[src/rtl/pcm_to_i2s_if.sv]
// pcm_to_i2s_if
// Carries the PCM sample-pair handshake between a sample source and the
// I2S serializer.
//   data_left    : left-channel PCM sample, two's complement
//   data_right   : right-channel PCM sample, two's complement
//   sample_valid : source presents a valid left/right pair
//   sample_ready : serializer holding register is empty and can take a pair
// modport master : sample source side
// modport slave  : serializer side
interface pcm_to_i2s_if #(
   parameter int NUMBER_OF_BITS = 8
);
   logic [NUMBER_OF_BITS-1:0] data_left;
   logic [NUMBER_OF_BITS-1:0] data_right;
   logic                      sample_valid;
   logic                      sample_ready;

   modport master (
      output data_left,
      output data_right,
      output sample_valid,
      input  sample_ready
   );

   modport slave (
      input  data_left,
      input  data_right,
      input  sample_valid,
      output sample_ready
   );
endinterface

[src/rtl/pcm_to_i2s.sv]
// pcm_to_i2s
// Serializes left/right PCM sample pairs into an I2S stream clocked by the
// bit clock. Each channel slot is SLOT_BITS bit clocks long. The sample MSB
// goes out one bit clock after the slot starts (I2S one-bit delay). The
// remaining bits follow MSB first, and the rest of the slot is padded
// with zeros. Pairs enter through a single-entry holding register. At the
// end of every right slot that register is moved into the frame register.
// If the holding register is empty at that point, a zero frame is sent and
// underrun pulses for one cycle.
//   clk      : bit clock, all state advances on the rising edge
//   reset    : asynchronous, active-high
//   pcm      : sample-pair handshake (slave side)
//   ws       : word select, 0 = left slot, 1 = right slot (registered)
//   sd       : serial data (registered)
//   underrun : one-cycle pulse when a frame starts with no sample pending
// SLOT_BITS must be at least NUMBER_OF_BITS+1 so that a full word plus the
// one-bit delay fits in a slot.
//
// Holding-register FSM
//   state      | meaning
//   HOLD_EMPTY | no pair pending; sample_ready = 1
//   HOLD_FULL  | pair captured, waiting for the next frame boundary
module pcm_to_i2s #(
   parameter int NUMBER_OF_BITS = 8,
   parameter int SLOT_BITS      = 16
) (
   input  logic         clk,
   input  logic         reset,
   pcm_to_i2s_if.slave  pcm,
   output logic         ws,
   output logic         sd,
   output logic         underrun
);

   localparam int CNT_W = (SLOT_BITS > 2) ? $clog2(SLOT_BITS) : 1;

   typedef enum logic {
      HOLD_EMPTY = 1'b0,
      HOLD_FULL  = 1'b1
   } hold_state_t;

   hold_state_t               r_hold_state;
   hold_state_t               w_hold_state_next;

   logic [CNT_W-1:0]          r_cnt;
   logic                      r_ws;
   logic                      r_sd;
   logic                      r_underrun;
   logic [NUMBER_OF_BITS-1:0] r_hold_left;
   logic [NUMBER_OF_BITS-1:0] r_hold_right;
   logic [NUMBER_OF_BITS-1:0] r_frame_left;
   logic [NUMBER_OF_BITS-1:0] r_frame_right;

   logic                      w_slot_last;
   logic                      w_transfer;
   logic                      w_accept;
   logic                      w_frame_from_hold;
   logic                      w_underrun_next;
   logic [CNT_W-1:0]          w_cnt_next;
   logic                      w_ws_next;
   logic [NUMBER_OF_BITS-1:0] w_sd_word;
   logic [CNT_W-1:0]          w_bit_idx;
   logic                      w_sd_next;

   // Slot timing: free-running counter, ws flips on the wrap edge
   always_comb begin
      w_slot_last = (r_cnt == CNT_W'(SLOT_BITS - 1));
      w_transfer  = w_slot_last && r_ws;
      w_cnt_next  = w_slot_last ? '0 : (r_cnt + CNT_W'(1));
      w_ws_next   = r_ws ^ w_slot_last;
   end

   // Holding-register FSM: next state and frame-boundary decisions
   always_comb begin
      w_hold_state_next = r_hold_state;
      w_accept          = 1'b0;
      w_frame_from_hold = 1'b0;
      w_underrun_next   = 1'b0;
      case (r_hold_state)
         HOLD_EMPTY: begin
            w_accept = pcm.sample_valid;
            // A pair accepted on the transfer edge itself is too late for
            // this frame; it waits for the next one.
            w_underrun_next = w_transfer;
            if (w_accept) begin
               w_hold_state_next = HOLD_FULL;
            end
         end
         HOLD_FULL: begin
            w_frame_from_hold = w_transfer;
            if (w_transfer) begin
               w_hold_state_next = HOLD_EMPTY;
            end
         end
         default: begin
            w_hold_state_next = HOLD_EMPTY;
         end
      endcase
   end

   // Serial data for the coming period. The frame register only changes on
   // transfer edges, where the next count is 0 and sd is forced low, so the
   // current frame contents are always the right ones to look at here.
   always_comb begin
      w_sd_word = w_ws_next ? r_frame_right : r_frame_left;
      w_bit_idx = CNT_W'(NUMBER_OF_BITS) - w_cnt_next;
      w_sd_next = 1'b0;
      if ((w_cnt_next != '0) && (w_cnt_next <= CNT_W'(NUMBER_OF_BITS))) begin
         w_sd_next = |(w_sd_word & (NUMBER_OF_BITS'(1) << w_bit_idx));
      end
   end

   always_ff @(posedge clk or posedge reset) begin
      if (reset) begin
         r_hold_state <= HOLD_EMPTY;
      end else begin
         r_hold_state <= w_hold_state_next;
      end
   end

   always_ff @(posedge clk or posedge reset) begin
      if (reset) begin
         r_cnt      <= '0;
         r_ws       <= 1'b0;
         r_sd       <= 1'b0;
         r_underrun <= 1'b0;
      end else begin
         r_cnt      <= w_cnt_next;
         r_ws       <= w_ws_next;
         r_sd       <= w_sd_next;
         r_underrun <= w_underrun_next;
      end
   end

   always_ff @(posedge clk or posedge reset) begin
      if (reset) begin
         r_hold_left  <= '0;
         r_hold_right <= '0;
      end else if (w_accept) begin
         r_hold_left  <= pcm.data_left;
         r_hold_right <= pcm.data_right;
      end
   end

   always_ff @(posedge clk or posedge reset) begin
      if (reset) begin
         r_frame_left  <= '0;
         r_frame_right <= '0;
      end else if (w_transfer) begin
         r_frame_left  <= w_frame_from_hold ? r_hold_left  : '0;
         r_frame_right <= w_frame_from_hold ? r_hold_right : '0;
      end
   end

   assign pcm.sample_ready = (r_hold_state == HOLD_EMPTY);
   assign ws               = r_ws;
   assign sd               = r_sd;
   assign underrun         = r_underrun;

endmodule

[src/flat_wrapper.sv]
// flat-port wrapper written by rule: the top's interface ports become plain ports
module pcm_to_i2s_flat 
#(
   parameter int NUMBER_OF_BITS = 8,
   parameter int SLOT_BITS      = 16
)
  (clk, reset, ws, sd, underrun, pcm_data_left, pcm_data_right, pcm_sample_valid, pcm_sample_ready);
  pcm_to_i2s_if #(.NUMBER_OF_BITS(NUMBER_OF_BITS)) pcm_i ();
  input  logic clk;
  input  logic reset;
  output logic ws;
  output logic sd;
  output logic underrun;
  input wire logic [$bits(pcm_i.data_left)-1:0] pcm_data_left;
  input wire logic [$bits(pcm_i.data_right)-1:0] pcm_data_right;
  input wire logic [$bits(pcm_i.sample_valid)-1:0] pcm_sample_valid;
  output wire logic [$bits(pcm_i.sample_ready)-1:0] pcm_sample_ready;
  assign pcm_i.data_left = pcm_data_left;
  assign pcm_i.data_right = pcm_data_right;
  assign pcm_i.sample_valid = pcm_sample_valid;
  assign pcm_sample_ready = pcm_i.sample_ready;
  pcm_to_i2s #(.NUMBER_OF_BITS(NUMBER_OF_BITS), .SLOT_BITS(SLOT_BITS)) u_core (.clk(clk), .reset(reset), .pcm(pcm_i), .ws(ws), .sd(sd), .underrun(underrun));
endmodule
[config.mk]
export PLATFORM = ihp-sg13g2
export DESIGN_NAME = pcm_to_i2s_flat
export DESIGN_NICKNAME = d
export VERILOG_FILES = /design/src/rtl/pcm_to_i2s_if.sv /design/src/rtl/pcm_to_i2s.sv /design/src/flat_wrapper.sv
export SDC_FILE = /design/constraint.sdc
export NUM_CORES = 1
export LEC_CHECK = 0
export BUFFER_PORTS_ARGS = -buffer_cell sg13g2_buf_4
export CORE_MARGIN = 20
export CORE_UTILIZATION = 61
export CTS_CLUSTER_SIZE = 5
export DETAILED_ROUTE_END_ITERATION = 8
export PLACE_DENSITY = 0.86
export SETUP_SLACK_MARGIN = 0.5
export SLEW_MARGIN = 10
export SYNTH_ARGS = -nofsm -noshare
export SYNTH_HDL_FRONTEND = slang
export SYNTH_SLANG_ARGS = --single-unit
export TNS_END_PERCENT = 50
[constraint.sdc]
create_clock -name clk -period 1.6 [get_ports clk]
set_input_delay 0.08 -clock clk [delete_from_list [all_inputs] [get_ports clk]]
set_output_delay 0.08 -clock clk [all_outputs]
set_load 0.02 [all_outputs]
==> results.yml, run 1 <==
global_routing:
  grt_overflow_total: 0
  antenna_found_initial: 0
  grt_start_max_net_pins: 9
  grt_first_pass_wirelength_mm: 7.207
  grt_pass1_vias: 1132
  grt_usage_pct: 5.314
pwr:
  power_leakage_nw: 110.9
  ir_drop_mv: 4.472
  total_power_mw: 2.690
  power.density_nw_per_um2: 748.1
route:
  vias_per_cell: 6.039
  vias: 1075
  antenna_left: 0
  drc: 0
  drt-metal2-wl_mm: 2.371
  dr_wl_metal4_um: 49
  routedWlPerCell_um: 24.56
  drt_iter0_drc: 44
  wl_mm: 4.372
  drtPass1Iterations: 4
  routed-wl-metal3_mm: 1.952
die:
  rows: 18
  die_w_um: 112.3
  die_h_um: 112.3
  initial_core_util_pct: 65.04
  io_pins: 23
  tap-cell-count: 0
  die_area_um2: 12600
  core_um2: 4899
clocking:
  cts_tree: "done"
  cts_sinks: 40
  clock_path_buffers: 2
  cts-root-buf: "buf_4"
  path_clk_slew_ns: 0.04
  numCtsBuffers: 9
  insertion_delay_ns: 0.21
  htreeDepth: 3
  cts_hold_buf: 0
place:
  dpl-instance-area_um2: 3446
  dp_slack_ns: 0.3892
  dp_cells: 168
  gp_congestion: 0.5208
  portBuffers: 22
  dp_hpwl_mm: 3.445
hold_path:
  hp-class: "in2reg"
  hold_path_depth: 2
synthesis:
  syn-num-nets: 159
  synth_cells: 140
  synth.distinct_cells: 21
  ys.warnings.count: 1
  ys_seq_area_share_pct: 61.50
  syn_avg_cell_area_um2: 22.76
  ys_ff_latch: 40
  synthesis.area_um2: 3186
cells_and_area:
  fillers: 190
  final_common_cell: "dfrbpq_1"
  multi_input_area_um2: 1040
  fin_util_pct: 73.41
  seq_area_um2: 1963
  diodes: 0
  final_cells: 178
  layout-drive-gt1-share_pct: 20.79
  area_growth_pct: 12.87
  layout_common_cells: "38 x dfrbpq_1, 34 x nand2_1, 32 x buf_4, 24 x mux2_1, 16 x o21ai_1"
  finalInstanceArea_um2: 3596
  fin_nets: 199
critical_path:
  cpPeakStageDelay_ns: 0.23
  cp.required_ns: 1.69
  crit_type: "reg2reg"
  worstSetupStartpointType: "register"
  slowest_stage: "dfrbpq_2"
  worstPathArrival_ns: 1.11
  worst-path-max-fanout: 8
  end_kind: "register"
  r2r_cells: 6
  critical_path.cell_chain: "and2_2, nand4_1, buf_4, buf_1, nand2_1, o21ai_1"
sta:
  fin_setup_tns_ns: 0
  slew_headroom_pct: 91.23
  grt_setup_unrepaired: "false"
  skew_ns: 0.002459
  setup_viol: 0
  tightest_slew_ns: 0.2199
  finalCritPeriodShare_pct: 63.53
  drv_fanout: 0
  slew_viol_final: 0
  fin_ws_ns: 0.5836
  clock.fmax_mhz: 983.8
  fin_crit_ns: 1.016
  hold_viol_final: 0
  holdWs_ns: 0.05418
flow_run:
  drv_cap: 0
status:
  run_status: "finished, final reports clean"
## worst max-delay path: cells and delay by family (launching register included)
family	cells	cell delay, ns
compound gates	1	0.05
buf+inv	2	0.26
simple gates	3	0.35
flops	1	0.23
## flip-flops by register name (all words and copies together), names as in the netlist
register / cells
u_core.r_frame_left: 8
u_core.r_frame_right: 8
u_core.r_hold_left: 8
u_core.r_hold_right: 8
u_core.r_cnt: 4
u_core.r_hold_state: 1
u_core.sd: 1
u_core.underrun: 1
u_core.ws: 1
## cells by family (layout without fill, tap and decap cells)
logic type / count (synthesis) / count (layout) / share of synthesized area, %
multiplexers: 26 / 26 / 16.06
AO/OA/AOI/OAI: 18 / 18 / 5.239
buffers and inverters: 12 / 50 / 5.866
flip-flops: 40 / 40 / 61.50
XOR/XNOR: 4 / 4 / 1.822
AND/OR/NAND/NOR: 40 / 40 / 9.510
## area by class of cell
| class | count | area share (%) |
|---|---|---|
| Sequential cell | 40 | 54.59 |
| Multi-Input combinational cell | 88 | 28.91 |
| Timing Repair Buffer | 38 | 12.41 |
| Inverter | 3 | 0.4541 |
| Clock buffer | 9 | 3.633 |
## what timing repair did
action / CTS / global route
setup buffers: 1 / 0
setup endpoints to repair: 17 / 17
gates resized for setup: 0 / 3
hold endpoints to repair: 0 / 0
## cell usage after synthesis
cell type	n	area share (%)
a21o_1	1	0.40
nor2b_1	1	0.28
buf_16	1	1.4
a21oi_1	1	0.28
mux2_1	24	14
and2_2	1	0.34
dfrbpq_1	40	62
nor2_1	1	0.23
xor2_1	2	0.91
xnor2_1	2	0.91
nand2b_1	1	0.28
nand4_1	1	0.34
mux4_1	2	2.4
buf_1	1	0.23
nand3_1	1	0.28
buf_8	3	2.2
buf_2	2	0.57
inv_1	3	0.51
o21ai_1	16	4.6
buf_4	2	0.91
nand2_1	34	7.7
## power breakdown
group	internal [mW]	switching, mW
Clock	0.206	0.197
Sequential	1.79	0.119
Combinational	0.227	0.152
## worst paths after layout
path | start | endpoint | slack, ns
worst max-delay path | u_core.r_cnt[0]$_DFF_PP0_ | u_core.r_frame_left[1]$_DFFE_PP0P_ | 0.58
worst min-delay path | pcm_data_right[7] | u_core.r_hold_right[7]$_DFFE_PP0P_ | 0.05
worst max register to register | u_core.r_cnt[0]$_DFF_PP0_ | u_core.r_frame_left[1]$_DFFE_PP0P_ | 0.58
worst min register to register | u_core.r_frame_left[5]$_DFFE_PP0P_ | u_core.r_frame_left[5]$_DFFE_PP0P_ | 0.29
max in group asynchronous | reset | u_core.r_frame_left[5]$_DFFE_PP0P_ | 0.99
min in group asynchronous | reset | u_core.r_hold_right[7]$_DFFE_PP0P_ | 0.19
## routing by layer
layer,GRT usage [%],part of all wire [%]
Metal2,13.69,54
Metal3,8.280,45
Metal4,0,1.1
Metal5,0,0
No activity file was read; power rests on OpenSTA's default activity.
==> run 2: changes to the inputs <==
- CORE_UTILIZATION: 61 -> 56
- PLACE_DENSITY: 0.86 -> 0.8
- clock period: 1.6 -> 1.05 ns (I/O delays scaled with it)
==> results.yml, run 2 (synthesis gave the netlist of run 1 again) <==
status:
  run_status: "finished, final reports clean"
sta:
  slew_headroom_pct: 90.75
  drv_fanout: 0
  skew_ns: 0.002800
  tightest_slew_ns: 0.2320
  finalCritPeriodShare_pct: 84.78
  hold_viol_final: 0
  fin_setup_tns_ns: 0
  setup_viol: 0
  clock.fmax_mhz: 1123
  slew_viol_final: 0
  grt_setup_unrepaired: "true"
  fin_crit_ns: 0.8902
global_routing:
  antenna_found_initial: 0
  use_metal2_pct: 14.26
  busiest_layer: "Metal2"
  metal4_usage_pct: 0
  grt_usage_pct: 5.281
  grt_overflow_total: 0
  grt_start_max_net_pins: 9
  grt_use_metal3_pct: 7.717
  grt_pass1_vias: 1217
  grt_first_pass_wirelength_mm: 7.783
die:
  io_pins: 23
  initial_core_util_pct: 59.24
  core_um2: 5378
  die_area_um2: 13320
  die_w_um: 115.4
  die_h_um: 115.4
  rows: 19
  tap-cell-count: 0
cells_and_area:
  fillers: 210
  layout_common_cells: "37 x dfrbpq_1, 34 x buf_4, 33 x nand2_1, 24 x mux2_1, 21 x buf_1"
  fin_nets: 211
  final_common_cell: "dfrbpq_1"
  finalInstanceArea_um2: 3852
  diodes: 0
  area_growth_pct: 20.90
  layout-drive-gt1-share_pct: 26.40
critical_path:
  worst-path-max-fanout: 8
  crit_type: "reg2reg"
  slowest_stage: "dfrbpq_2"
  cp.required_ns: 1.15
  end_kind: "register"
  worstSetupStartpointType: "register"
  critical_path.cell_chain: "and2_2, nand4_1, buf_4, buf_1, buf_2, nand2_2, o21ai_1"
  cpPeakStageDelay_ns: 0.21
  worstReg2RegStart: "u_core.r_cnt[0]$_DFF_PP0_"
  startpoint: "u_core.r_cnt[0]$_DFF_PP0_"
  worstPathArrival_ns: 0.99
clocking:
  insertion_delay_ns: 0.22
  cts_hold_buf: 0
  htreeDepth: 3
  cts_tree: "done"
  cts-root-buf: "buf_4"
  path_clk_slew_ns: 0.04
  numCtsBuffers: 9
  cts_sinks: 40
  clock_path_buffers: 2
pwr:
  pwr-share-clk_pct: 17.1
  power.density_nw_per_um2: 1105
  comb_power_share_pct: 14.4
  power_leakage_nw: 129.4
  power_frac_seq_pct: 68.5
  swShare_pct: 18.22
  p_switching_mw: 0.7752
  ir_drop_mv: 9.671
  internal_power_mw: 3.480
route:
  vias: 1152
  antenna_left: 0
  drtPass1Iterations: 4
  routedWlPerCell_um: 24.40
  vias_per_cell: 5.848
  drc: 0
  drt_iter0_drc: 79
  wl_mm: 4.807
place:
  dp_hpwl_mm: 3.494
  gp_congestion: 0.5032
  dpl-instance-area_um2: 3491
  portBuffers: 22
hold_path:
  hold_start: "pcm_data_right[7]"
  hp-class: "in2reg"
flow_run:
  drv_cap: 0
run 2: final cells by class:
cell class	instances	area, um^2	area share [%]
clock buffers	16	181.4	4.710
repair buffers	50	636.9	16.53
multi-input cells	88	1047	27.18
inverters	3	21.77	0.5652
flip-flops and latches	40	1965	51.01
run 2: through the flow:
step / util (%) / total power [mW] / setup WS (ns) / instances / hold slack [ns]
after floorplan: - / 3.300 / 0.1981 / 140 / 0.1817
after global placement: 64.91 / 3.461 / 0.07190 / 173 / 0.2464
after detailed placement: 64.91 / 3.520 / 0.07835 / 173 / 0.2472
after CTS: 70.75 / 4.245 / 0.1732 / 194 / 0.01772
after global routing: 71.63 / 4.423 / 0.1114 / 197 / 0.01109
final: 71.63 / 4.255 / 0.1598 / 197 / 0.02290
run 2: worst max-delay path: cells and delay by family, from the launching register on:
family	cells	cell delay (ns)
buffers and inverters	3	0.28
flip-flops	1	0.21
AO/OA/AOI/OAI	1	0.04
AND/OR/NAND/NOR	3	0.25
run 2: per-layer routing:
layer   part of all wire (%)  wire length, um
Metal5                     0                0
Metal4                   2.4              113
Metal3                    40             1945
Metal2                    57             2748
run 2: path summary, 6_finish.rpt:
path,to,slack (ns),depth (start not counted)
worst min-delay path,u_core.r_hold_right[7]$_DFFE_PP0P_,0.02,2
min in group asynchronous,u_core.r_frame_left[0]$_DFFE_PP0P_,0.05,2
worst max register to register,u_core.r_frame_right[1]$_DFFE_PP0P_,0.16,7
worst min register to register,u_core.r_frame_left[6]$_DFFE_PP0P_,0.29,2
worst max-delay path,u_core.r_frame_right[1]$_DFFE_PP0P_,0.16,7
max in group asynchronous,u_core.r_cnt[1]$_DFF_PP0_,0.70,3
run 2: power by group through the flow:
stage | clock network, mW | registers [mW] | logic [mW]
4_1_cts | 0.736 | 2.91 | 0.598
3_5_place_dp | 0 | 2.93 | 0.588
5_1_grt | 0.789 | 2.96 | 0.678
2_1_floorplan | 0 | 2.86 | 0.440
3_3_place_gp | 0 | 2.91 | 0.554
6_report | 0.727 | 2.92 | 0.613
run 2: what timing repair did:
action | in CTS | in global routing
resized for setup | 19 | 6
endpoints found under the setup margin | 42 | 43
setup buffers | 5 | 3
pin swaps | 3 | 4
==> run 3: changes to the inputs <==
- CORE_UTILIZATION: 56 -> 51
- PLACE_DENSITY: 0.8 -> 0.77
- clock period: 1.05 -> 0.8 ns (I/O delays scaled with it)
==> results.yml, run 3 (synthesis gave the netlist of run 1 again) <==
status:
  run_status: "complete, but fails checks"
  violations: "negative setup slack"
place:
  dpl-instance-area_um2: 3587
  dp_hpwl_mm: 3.563
  dp_cells: 180
  portBuffers: 22
  gp_congestion: 0.5037
  dp_slack_ns: -0.08571
route:
  antenna_left: 0
  routedWlPerCell_um: 24.79
  wl_mm: 5.032
  vias_per_cell: 5.803
  drtPass1Iterations: 4
  drt_iter0_drc: 62
  drc: 0
  vias: 1178
pwr:
  total_power_mw: 5.710
  ir_drop_mv: 7.321
  power.density_nw_per_um2: 1397
  power_leakage_nw: 157.4
cells_and_area:
  final_common_cell: "dfrbpq_1"
  layout_common_cells: "37 x dfrbpq_1, 33 x nand2_1, 30 x buf_4, 24 x mux2_1, 21 x buf_1"
  area_growth_pct: 28.30
  layout-drive-gt1-share_pct: 30.05
  fin_util_pct: 68.69
  diodes: 0
  fin_nets: 217
  final_cells: 203
  finalInstanceArea_um2: 4088
critical_path:
  crit_type: "reg2reg"
  end_kind: "register"
  reg2reg_slack_ns: -0.09
  slowest_stage: "dfrbpq_2"
  worstSetupStartpointType: "register"
  critPathTopFamily: "buffers and inverters"
  path_buf_inv: 2
  cpPeakStageDelay_ns: 0.21
  worst-path-max-fanout: 8
  worstPathArrival_ns: 0.97
  critical_path.cell_chain: "and2_2, nand4_1, buf_4, buf_4, o21ai_1"
  path_common_cell: "buf_4"
  cp.required_ns: 0.88
die:
  die_h_um: 119.0
  die_w_um: 119.0
  rows: 20
  die_area_um2: 14170
  initial_core_util_pct: 53.54
  tap-cell-count: 0
  io_pins: 23
  core_um2: 5951
global_routing:
  grt_usage_pct: 5.100
  antenna_found_initial: 0
  grt_pass1_vias: 1169
  grt_start_max_net_pins: 9
  grt_overflow_total: 0
  grt_first_pass_wirelength_mm: 7.675
sta:
  clock.fmax_mhz: 1129
  slew_headroom_pct: 92.32
  setup_viol: 19
  grt_setup_unrepaired: "true"
  tightest_slew_ns: 0.1925
  fin_ws_ns: -0.08608
  finalCritPeriodShare_pct: 110.8
  skew_ns: 0.006070
  fin_crit_ns: 0.8861
  fin_setup_tns_ns: -1.063
  holdWs_ns: 0.008107
  hold_viol_final: 0
  slew_viol_final: 0
  drv_fanout: 0
clocking:
  cts-root-buf: "buf_4"
  clock_path_buffers: 2
  cts_tree: "done"
  cts_sinks: 40
  insertion_delay_ns: 0.22
  numCtsBuffers: 9
  path_clk_slew_ns: 0.04
  htreeDepth: 3
flow_run:
  drv_cap: 0
hold_path:
  hp-class: "in2reg"
-- run 3: cell count changes in the layout (fill, tap and decap cells not counted), moves of 2 or more --
cell,delta
inv_1,-2
buf_4,-4
inv_8,+2
buf_8,+7
buf_16,+2
-- run 3: final timing paths --
path / start / endpoint / cells past startpoint
max in group asynchronous: reset / u_core.r_hold_right[0]$_DFFE_PP0P_ / 3
min in group asynchronous: reset / u_core.r_hold_right[1]$_DFFE_PP0P_ / 3
setup / recovery: u_core.r_cnt[0]$_DFF_PP0_ / u_core.r_frame_left[2]$_DFFE_PP0P_ / 5
setup reg to reg: u_core.r_cnt[0]$_DFF_PP0_ / u_core.r_frame_left[2]$_DFFE_PP0P_ / 5
hold / removal: pcm_data_left[6] / u_core.r_hold_left[6]$_DFFE_PP0P_ / 2
hold reg to reg: u_core.r_frame_left[5]$_DFFE_PP0P_ / u_core.r_frame_left[5]$_DFFE_PP0P_ / 2
-- run 3: final cells by class --
class	count	area, um^2
sequential	40	1965
fill	242	1863
multi-input combinational	88	1051
timing repair buffer	56	843.7
clock buffer	16	181.4
inverter	3	47.17
-- run 3: layer usage --
metal | global-route usage, % | vias up | routed length (um) | share of wire, %
Metal3 | 6.934 | 28 | 1896 | 38
Metal2 | 14.50 | 520 | 2930 | 58
Metal5 | 0 | - | 0 | 0
Metal1 | - | 630 | - | -
Metal4 | 0 | 0 | 205 | 4.1
-- run 3: repair_timing --
action                                  4_1_cts  5_1_grt
hold endpoints to repair                      3       11
resized for setup                            30        8
endpoints found under the setup margin       52       44
pin swaps                                     6        5
setup buffers                                 2        5
-- run 3: report_power, final --
group / switching [mW] / internal [mW]
combinational: 0.357 / 0.566
clock: 0.451 / 0.511
sequential: 0.248 / 3.58
